[src/rtl/register_input_pipe.sv]
// Elastic multi-stage operand register for the LUT multiplier path: valid/ready
// flow with bubble collapse, per-lane zero masking, sync flush and occupancy count.
module register_input_pipe #(
  parameter  int DIM_A       = 4,
  parameter  int INPUT_WIDTH = 8,
  parameter  int DEPTH       = 2,
  localparam int CW          = $clog2(DEPTH + 1)
) (
  input  logic                         clk,
  input  logic                         rst_n,
  input  logic                         flush,
  input  logic                         in_valid,
  output logic                         in_ready,
  input  logic [DIM_A-1:0]             in_mask,
  input  logic [DIM_A*INPUT_WIDTH-1:0] in_data,
  output logic                         out_valid,
  input  logic                         out_ready,
  output logic [DIM_A*INPUT_WIDTH-1:0] out_data,
  output logic [CW-1:0]                occupancy
);

  localparam int W = DIM_A * INPUT_WIDTH;

  logic [DEPTH-1:0] vld_p;
  logic [W-1:0]     data_p [DEPTH];
  logic [DEPTH-1:0] adv;
  logic [W-1:0]     masked;
  logic             accept;
  logic             leave;

  // Ready chain: a stage may load when it is empty or its occupant moves on.
  always_comb begin
    logic a;
    a = out_ready | ~vld_p[DEPTH-1];
    adv[DEPTH-1] = a;
    for (int k = DEPTH - 2; k >= 0; k--) begin
      a = a | ~vld_p[k];
      adv[k] = a;
    end
  end

  always_comb begin
    masked = '0;
    for (int i = 0; i < DIM_A; i++) begin
      if (in_mask[i]) masked[i*INPUT_WIDTH +: INPUT_WIDTH] = in_data[i*INPUT_WIDTH +: INPUT_WIDTH];
    end
  end

  assign in_ready  = adv[0] & ~flush;
  assign accept    = in_valid & in_ready;
  assign leave     = vld_p[DEPTH-1] & out_ready & ~flush;
  assign out_valid = vld_p[DEPTH-1];
  assign out_data  = data_p[DEPTH-1];

  for (genvar k = 0; k < DEPTH; k++) begin : g_stage
    // Stage k boundary: stage 0 takes the masked input, later stages take k-1.
    if (k == 0) begin : g_first
      always_ff @(posedge clk or negedge rst_n) begin
        if (!rst_n) begin
          vld_p[0]  <= 1'b0;
          data_p[0] <= '0;
        end else if (flush) begin
          vld_p[0]  <= 1'b0;
          data_p[0] <= '0;
        end else if (adv[0]) begin
          vld_p[0]  <= accept;
          data_p[0] <= masked;
        end
      end
    end else begin : g_next
      always_ff @(posedge clk or negedge rst_n) begin
        if (!rst_n) begin
          vld_p[k]  <= 1'b0;
          data_p[k] <= '0;
        end else if (flush) begin
          vld_p[k]  <= 1'b0;
          data_p[k] <= '0;
        end else if (adv[k]) begin
          vld_p[k]  <= vld_p[k-1];
          data_p[k] <= data_p[k-1];
        end
      end
    end
  end

  always_ff @(posedge clk or negedge rst_n) begin
    if (!rst_n)     occupancy <= '0;
    else if (flush) occupancy <= '0;
    else            occupancy <= occupancy + CW'(accept) - CW'(leave);
  end

endmodule

[config.mk]
export PLATFORM = asap7
export DESIGN_NAME = register_input_pipe
export DESIGN_NICKNAME = d
export VERILOG_FILES = /design/src/rtl/register_input_pipe.sv
export SDC_FILE = /design/constraint.sdc
export NUM_CORES = 1
export LEC_CHECK = 0
export ABC_CLOCK_PERIOD_IN_PS = 320
export BUFFER_PORTS_ARGS = -buffer_cell BUFx2_ASAP7_75t_R
export CORE_ASPECT_RATIO = 1.4
export CORE_MARGIN = 1.5
export CORE_UTILIZATION = 47
export CORNER = TC
export CTS_BUF_LIST = BUFx16f_ASAP7_75t_R
export DETAILED_ROUTE_END_ITERATION = 8
export PLACE_DENSITY = 0.83
export SKIP_LAST_GASP = 1
export SLEW_MARGIN = 10
export SYNTH_ARGS = -nofsm -noshare
export SYNTH_HDL_FRONTEND = slang
export SYNTH_SLANG_ARGS = --single-unit
[constraint.sdc]
# times in ps, capacitances in fF
create_clock -name clk -period 320 [get_ports clk]
set_input_delay 32 -clock clk [delete_from_list [all_inputs] [get_ports clk]]
set_output_delay 32 -clock clk [all_outputs]
set_load 1 [all_outputs]
* Word level (Yosys, flattened, before mapping)
Index checks and enable logic that the tools add are counted.
Storage, ports and cells: register bits after elaboration 68, bits of input ports 41, output and inout port bits 36, word-level logic and storage cells 31
Cells by class: add/subtract/negate cells 2, muxes and demuxes 13, bitwise gates (word level) 9, reductions and logical operators 2
Operators by type and width (number):
- 32-bit 2-to-1 mux | 4
- 8-bit 2-to-1 mux | 4
- 1-bit bitwise AND | 4
- 1-bit 2-to-1 mux | 4
- 2-bit nonzero test | 2
- 1-bit NOT | 3
- 2-bit by 1-bit adder with 2-bit output | 1
- 2-bit 2-to-1 mux | 1
- 1-bit OR | 2
- 2-bit by 1-bit subtractor with 2-bit output | 1

* Depth between registers and ports, before layout
Gate-level depths: netlist of run 1.
depth after elaboration 8, mapped depth 6, depth with buffers taken out 4

* Least setup slack after synthesis of run 1
Ideal clock, no wire load.
path type register to register, from register vld_p[1], in the netlist out_valid, to register data_p (netlist bit out_data[10]), setup time 27.8 ps, arrival 197.0 ps, data required time 292.2 ps, setup slack 95.2 ps, cell stages (with the launch flop) 6, buffers on the path 2, period minus slack after synthesis 224.8 ps, cells stage by stage DFFASRHQNx1 -> NOR2x1 -> OR2x2 -> BUFx3 -> BUFx3 -> OAI22x1
On the way: longest elaborated chain between the ends 3
RTL lines:
- start, declared | line 24 | logic [DEPTH-1:0] vld_p;
- start signal, assigned by index | line 79 | vld_p[k] <= vld_p[k-1];
- 1-bit NOT | line 34 | a = out_ready | ~vld_p[DEPTH-1];
- 1-bit OR | line 34
- 2-bit nonzero test (no source line)
- end signal, assigned by index | line 80 | data_p[k] <= data_p[k-1];
- end, declared | line 25 | logic [W-1:0] data_p [DEPTH];
No other way between the ends. A chain may end at the register's enable or synchronous reset.

* Worst setup path after layout of run 1
from register vld_p[1], in the netlist out_valid, to register data_p (netlist bit out_data[12])
The elaborated chain is that of the path after synthesis.

==> flow_summary.toml, run 1 <==
[outcome]
status = "finished clean"

[die]
start_util_pct = 48.62
die-area_um2 = 166.6
fp-row-count = 42
fp.dieH_um = 14.69
io_pins = 77
die_x_um = 11.35
core_area_um2 = 94.30

[drt]
drc = 0
wirelength_um = 839
routed-via-count = 2870
wl_per_cell_um = 1.655
viasPerCell = 5.661
ant_nets = 0
drt_iter0_drc = 63
firstDrtPassIters = 3

[worst_setup_path]
cpPeakStageDelay_ps = 77
cp_max_fo = 20
path_delay_family = "simple AND/OR/NAND/NOR gates"
required_ps = 341
cp_cell_sequence = "NOR2x1, OR2x2, BUFx6f, OAI22x1"
cp.arrival_ps = 277
path_class = "flip-flop to flip-flop"
rr_endpoint = "out_data[12]"
reg2reg_from = "out_valid"
start_kind = "flip-flop"
r2r_slack_ps = 65
endpoint = "out_data[12]"
cp-startpoint = "out_valid"
worst_setup_path_end_kind = "flip-flop"
rr_worst_depth = 4
crit_buf_inv = 1
crit_cells = 4
cp_slowest_cell = "DFFASRHQNx1"

[power]
ir_worst_vdd_mv = 4.015
p_leak_nw = 37.74
powerDensity_nw_per_um2 = 9386

[yosys]
synth_top_area_share_pct = 56.22
ys_warn_count = 1
synth_fa_ha_area_share_pct = 0
synth.avg_cell_area_um2 = 0.1494
seq_area_frac_synth_pct = 56.22
ys_seq_elements = 68
synthSimpleGateAreaFrac_pct = 9.253
syn-cell-area_um2 = 45.85
yosys.cell_types.count = 21
syn_inst = 307
synth_comb_area_leader = "compound AO/OA/AOI/OAI gates"
yosys.area_share.xor_xnor_pct = 0
synth_compound_area_share_pct = 19.33
synth_top_area_cell = "DFFASRHQNx1"
synthTopCellsByArea = "DFFASRHQNx1, OAI22x1, INVx1"

[final_layout]
drive_gt1_share_pct = 31.44
synthToLayoutAreaGrowth_pct = 23.69
final_area_um2 = 56.72
nNetsFinal = 459
antenna_cells = 0

[clock_tree]
cts_root_buf = "BUFx16f"
numCtsBuffers = 9
post_cts_resized = 0
cts.clk_slew.worst_paths_ps = 9
cts_tree = "built"
hold_buffers = 0
clkLatencyLatePin_ps = 47
clockBufferDepth = 2
cts_sinks = 68
post-cts-setup-buffer-count = 0
htree_num_levels = 3

[timing]
hold_viol_final = 0
fin_crit_sh_pct = 79.84
finClkSkew_ps = 4.545
fin_tns_setup_ps = 0
setup_violations = 0
grt_setup_unrepaired = "no"
slew_headroom_pct = 56.52
drv_slew = 0
fin_crit_ps = 255.5
max_slew.worst_pin.slew_ps = 139.1
fmax_mhz = 3914

[placement]
detailed_place.area_um2 = 53.48
place.port_buffers = 76
gp_congestion = 0.5280
dp_hpwl_um = 642.5

[run]
cap_violations = 0

[global_route]
overflow = 0
grt_pass1_wl_mm = 1.325
track_usage_pct = 6.405
grt_pass1_vias = 2732
grt_max_degree = 40

[min_path]
hold_path_class = "input port to async pin"
-- report_power, final --
part	internal (W)	switching, W	leakage, nW	total [W]
logic	0.0000259	0.0000321	22.8	0.0000580
clock network	0.000197	0.000104	4.86	0.000301
registers	0.000166	0.00000756	10.1	0.000173
-- cell usage after synthesis, drive strengths merged --
| library cell | instances |
|---|---|
| AND2 | 5 |
| AND3 | 35 |
| OR3 | 3 |
| INV | 71 |
| OA21 | 3 |
| TIEHI | 1 |
| NOR2 | 2 |
| DFFASRHQN | 68 |
| OAI21 | 1 |
| AO21 | 33 |
| AOI21 | 1 |
| OR4 | 1 |
| OA211 | 1 |
| OR2 | 1 |
| OAI22 | 32 |
| BUF | 47 |
| AND4 | 1 |
| OA31 | 1 |
-- registers in the layout, summed over array words and instances (netlist names) --
signal and flops:
data_p 32, out_data 32, occupancy 2, out_valid 1, vld_p 1
-- cell usage in the layout, fill, tap and decap left out, types with 2 or more instances in the layout --
cell type	count
AND2x2	5
OAI22x1	32
DFFASRHQNx1	68
AO21x1	3
INVx1	76
TIEHIx1	68
OA21x2	3
OR3x1	3
AND3x1	35
BUFx16f	9
BUFx2	76
BUFx6f	3
NOR2x1	2
AO21x2	30
-- worst min path at each step --
stage / start / to / slack (ps) / cells past startpoint
6_report: rst_n / occupancy[1] / 6 / 1
3_3_place_gp: data_p[49] / out_data[17] / 57 / 1
2_1_floorplan: rst_n / data_p[32] / 11 / 0
5_1_grt: rst_n / occupancy[1] / 7 / 1
3_5_place_dp: data_p[49] / out_data[17] / 57 / 1
4_1_cts: rst_n / occupancy[1] / 9 / 1
-- through the flow --
stage	std cells	hold WS, ps	util (%)	setup WS, ps	power (W)
finish	507	6.376	60.14	64.51	0.0005323
floorplan	374	10.84	-	95.22	0.0002161
CTS	507	8.707	60.14	66.44	0.0005355
global placement	491	56.63	56.71	72.27	0.0002330
global route	507	6.753	60.14	54.31	0.0005472
detailed placement	491	56.72	56.71	67.43	0.0002339
-- layer usage --
layer / routed length (um) / share of wire, % / track usage, %
M2: 263 / 31 / 11.96
M3: 420 / 50 / 12.82
M4: 85 / 10 / 2.837
M5: 71 / 8.5 / 3.938
M6: 0 / 0 / 0
M7: 0 / 0 / 0
-- layout make-up --
type | count | area, um2
Sequential cell | 68 | 25.78
Clock buffer | 9 | 2.887
Multi-Input combinational cell | 120 | 13.11
Tie cell | 68 | 2.974
Inverter | 71 | 3.106
Fill cell | 500 | 37.59
Timing Repair Buffer | 80 | 6.065
Clock inverter | 7 | 0.3499
Tap cell | 84 | 2.449
-- worst reg2reg max path: stages, from the launching register on --
cell and delay, ps:
DFFASRHQNx1 77, NOR2x1 32, OR2x2 55, BUFx6f 43, OAI22x1 24
-- cell families (layout without fill, tap and decap cells) --
logic type / after synthesis / count (layout)
other: 1 / 68
AO/OA/AOI/OAI: 72 / 72
buffers and inverters: 118 / 167
flip-flops: 68 / 68
AND/OR/NAND/NOR: 48 / 48
(Power assumes the default switching activity.)
==> run 2: changes to the inputs <==
Settings changed: ABC_AREA from default to 1, ABC_CLOCK_PERIOD_IN_PS 320 to 207, PLACE_DENSITY 0.83 to 0.86.
Clock period 320 ps to 207 ps, I/O delays scaled along.
==> flow_summary.toml, run 2 <==
[timing]
max_slew.worst_pin.slew_ps = 72.54
hold_viol_final = 0
drv_slew = 0
fin_crit_ps = 223.4
setup_violations = 55
holdWs_ps = 5.843
layout_setup_ws_ps = -16.42
grt_setup_unrepaired = "yes"
slew_headroom_pct = 77.33
fmax_mhz = 4476
finClkSkew_ps = 3.531
fin_crit_sh_pct = 107.9

[drt]
routed-via-count = 3036
drt_iter0_drc = 66
wl_m2_um = 299
wl_per_cell_um = 1.690
wirelength_um = 889
drc = 0
firstDrtPassIters = 2
topRoutingLayerUsed = "M5"
wl_m3_um = 444
viasPerCell = 5.772
ant_nets = 0
dr_wl_m4_um = 84

[worst_setup_path]
crit_buf_inv = 1
start_kind = "flip-flop"
path_delay_family = "simple AND/OR/NAND/NOR gates"
worst_setup_path_end_kind = "flip-flop"
cp_cell_sequence = "NOR2x1, AND2x4, NAND2x2, BUFx6f, AND3x1, AO21x2"
cpPeakStageDelay_ps = 60
path_class = "flip-flop to flip-flop"
cp_slowest_cell = "DFFASRHQNx1"
cp.arrival_ps = 251
cp_max_fo = 9
required_ps = 234

[clock_tree]
clockBufferDepth = 2
clkLatencyLatePin_ps = 47
numCtsBuffers = 9
htree_num_levels = 3
cts_tree = "built"
cts.clk_slew.worst_paths_ps = 10
cts_sinks = 68
cts_root_buf = "BUFx16f"

[final_layout]
synthToLayoutAreaGrowth_pct = 29.08
layout_common_cells = "BUFx2, INVx1, DFFASRHQNx1, TIEHIx1, AND3x1"
nNetsFinal = 478
final_common_cell = "BUFx2"
nFillCells = 513
antenna_cells = 0
fin_cells = 526
final_core_util_pct = 62.85
drive_gt1_share_pct = 35.29

[global_route]
grt_max_degree = 34
grt_pass1_wl_mm = 1.383
track_usage_pct = 6.722
overflow = 0
grt_pass1_vias = 2906

[yosys]
synth_top_cells_by_count = "INVx1, DFFASRHQNx1, BUFx2, AND3x1, AO22x1"
ys_seq_elements = 68
yosys.cell_types.count = 23
synth_top_area_cell = "DFFASRHQNx1"
synth_top_area_share_pct = 56.50
seq_area_frac_synth_pct = 56.50
syn_inst = 306
synth.most_common_cell = "INVx1"
synth.avg_cell_area_um2 = 0.1491
synthArstFlopShare_pct = 100.0
ys.flop_type = "DFFASRHQNx1"
syn-cell-area_um2 = 45.62
synthTopCellsByArea = "DFFASRHQNx1, AO22x1, AO21x2"
ys_warn_count = 1

[outcome]
failed_checks = "setup timing"
status = "complete, but fails checks"

[die]
fp.dieH_um = 14.66
die_x_um = 11.33
core_area_um2 = 93.69
die-area_um2 = 166.0
fp-row-count = 42
io_pins = 77
start_util_pct = 48.69

[power]
powerDensity_nw_per_um2 = 14050
fin_total_pwr_w = 0.0008274
p_leak_nw = 41.47
ir_worst_vdd_mv = 5.881

[min_path]
hold_path_class = "input port to flip-flop"

[run]
cap_violations = 0

[placement]
dp_hpwl_um = 666.5
place.port_buffers = 76
placed_cells = 502
gp_congestion = 0.5331
pre_cts_slack_ps = -14.40
run 2: report_power, final:
part | switching, W | internal, W
combinational | 0.0000543 | 0.0000461
sequential | 0.00000495 | 0.000257
clock | 0.000161 | 0.000304
total | 0.000221 | 0.000607
run 2: cells by family after synthesis:
family                 share of synthesized area, %
AND/OR/NAND/NOR                               9.875
flip-flops                                    56.50
buffers and inverters                         14.96
AO/OA/AOI/OAI                                 18.22
other                                       0.09588
XOR/XNOR                                     0.3516
run 2: timing repair:
item,CTS,global route
hold buffers,3,0
hold endpoints to repair,16,0
gates cloned,0,3
endpoints found under the setup margin,66,68
resized for setup,3,13
pin swaps,5,5
setup buffers,2,1
run 2: path summary, 6_finish.rpt:
| path | cells past startpoint | end | slack [ps] | start |
|---|---|---|---|---|
| hold reg to reg | 2 | out_data[24] | 68 | out_data[24] |
| setup reg to reg | 6 | data_p[47] | -16 | out_valid |
| min in group asynchronous | 3 | out_data[0] | 13 | rst_n |
| hold / removal | 2 | vld_p[0] | 6 | in_valid |
| max in group asynchronous | 4 | data_p[49] | 126 | rst_n |
| setup / recovery | 6 | data_p[47] | -16 | out_valid |
run 2: area by class of cell:
cell class	count	area [um2]	share of cell area [%]
Inverter	73	3.368	5.719
Tap cell	84	2.449	4.159
Clock inverter	7	0.3645	0.6190
Timing Repair Buffer	97	7.829	13.30
Multi-Input combinational cell	120	13.24	22.48
Clock buffer	9	2.887	4.902
Sequential cell	68	25.78	43.77
Tie cell	68	2.974	5.051
run 2: per-stage QoR:
stage | TNS, ps | cell area [um2]
3_3_place_gp | -337.5 | 54.51
3_5_place_dp | -469.9 | 54.51
2_1_floorplan | -405.5 | 48.57
5_1_grt | -951.4 | 58.89
6_report | -517.9 | 58.89
4_1_cts | -472.0 | 58.32
run 2: worst reg2reg max path, stage by stage, from the launching register on:
cell and delay (ps):
DFFASRHQNx1 60, NOR2x1 22, AND2x4 26, NAND2x2 23, BUFx6f 29, AND3x1 28, AO21x2 17
run 2: routing by layer:
metal  track usage [%]  up-vias
M2               13.58     1648
M5               3.492        0
M4               2.738       57
M7                   0        -
M1                   -     1136
M6                   0        0
M3               13.31      195
==> run 3: changes to the inputs <==
Settings changed: CORE_UTILIZATION 47 to 50, PLACE_DENSITY 0.86 to 0.9.
==> flow_summary.toml, run 3 (same netlist as run 2, synthesis figures left out) <==
[die]
start_util_pct = 51.22
fp-row-count = 41
io_pins = 77
die_x_um = 11.07
fp.dieH_um = 14.30
die-area_um2 = 158.3
core_area_um2 = 89.07

[timing]
grt_setup_unrepaired = "yes"
fin_crit_sh_pct = 107.4
fmax_mhz = 4498
slew_headroom_pct = 55.87
drv_slew = 0
setup_violations = 60
max_slew.worst_pin.slew_ps = 141.2
fin_crit_ps = 222.3
layout_setup_ws_ps = -15.33
finClkSkew_ps = 3.454
hold_viol_final = 0

[worst_setup_path]
worst_setup_path_end_kind = "flip-flop"
r2r_slack_ps = -15
cp_max_fo = 11
required_ps = 234
path_class = "flip-flop to flip-flop"
start_kind = "flip-flop"
cp.arrival_ps = 250

[drt]
viasPerCell = 5.790
drt_iter0_drc = 49
routed-via-count = 3034
firstDrtPassIters = 4
drc = 0
wl_per_cell_um = 1.698
wirelength_um = 890
ant_nets = 0

[placement]
place.port_buffers = 76
detailed_place.area_um2 = 54.49
dp_hpwl_um = 655
pre_cts_slack_ps = -18.33
gp_congestion = 0.5218

[global_route]
track_usage_pct = 6.832
grt_pass1_vias = 2931
grt_max_degree = 69
grt_pass1_wl_mm = 1.397
overflow = 0

[final_layout]
antenna_cells = 0
final_common_cell = "BUFx2"
layout_common_cells = "BUFx2, INVx1, DFFASRHQNx1, TIEHIx1, AND3x1"
synthToLayoutAreaGrowth_pct = 28.63
nNetsFinal = 478
final_area_um2 = 58.68
drive_gt1_share_pct = 35.29

[clock_tree]
clockBufferDepth = 2
htree_num_levels = 3
clkLatencyLatePin_ps = 47
cts_tree = "built"
cts_root_buf = "BUFx16f"
cts.clk_slew.worst_paths_ps = 10
cts_sinks = 68
numCtsBuffers = 9

[outcome]
failed_checks = "setup timing"
status = "complete, but fails checks"

[power]
powerDensity_nw_per_um2 = 14230
ir_worst_vdd_mv = 6.806
p_leak_nw = 41.85

[min_path]
hold_path_class = "input port to flip-flop"

[run]
cap_violations = 0
run 3: power by group:
part           internal [W]   total, W  switching [W]
Sequential         0.000256   0.000261     0.00000487
Clock              0.000307   0.000477       0.000170
Combinational     0.0000435  0.0000966      0.0000531
Total              0.000607   0.000835       0.000228
run 3: layout make-up:
cell class              count  area [um2]
clock buffers               9       2.887
clock inverters             7      0.4374
fillers                   457       30.38
inverters                  73       3.383
multi-input cells         120       13.11
flip-flops and latches     68       25.78
well taps                  82       2.391
tie cells                  68       2.974
repair buffers             95       7.538
repair inverters            2      0.1895
run 3: worst paths after layout:
kind,depth (start not counted),startpoint,endpoint
setup / recovery,6,out_valid,data_p[47]
setup reg to reg,6,out_valid,data_p[47]
min in group asynchronous,3,rst_n,out_data[13]
max in group asynchronous,3,rst_n,vld_p[0]
hold reg to reg,2,data_p[59],out_data[27]
hold / removal,2,in_valid,vld_p[0]
run 3: what timing repair did:
| item | CTS | global route |
|---|---|---|
| resized for setup | 4 | 6 |
| hold buffers | 0 | 1 |
| endpoints found under the hold margin | 0 | 2 |
| cloned | 0 | 2 |
| setup buffers | 1 | 3 |
| setup endpoints to repair | 64 | 69 |
| pin swaps | 4 | 2 |
run 3: stage by stage:
stage	power [W]	hold WS, ps	cells	setup TNS [ps]	utilization (%)
after floorplan	0.0003254	-0.4627	373	-405.5	-
after global placement	0.0003575	52.61	501	-254.4	61.17
after detailed placement	0.0003594	53.82	501	-421.9	61.17
after CTS	0.0008378	3.629	518	-585.0	65.20
after global routing	0.0008569	4.304	524	-911.2	65.89
final	0.0008348	4.694	524	-475.5	65.89
run 3: per-layer routing:
metal  global-route usage (%)  vias up  routed length [um]
M7                          0        -                   0
M6                          0        0                   0
M5                      3.423        0                  56
M4                      3.092       54                  96
M3                      14.00      206                 451
M2                      13.02     1638                 285
M1                          -     1136                   -
run 3: worst max-delay path, stage by stage, from the launching register on:
cell         delay (ps)
DFFASRHQNx1          60
NOR2x1               22
AND2x4               26
NAND2x2              22
BUFx6f               28
AND3x1               26
AO21x2               17
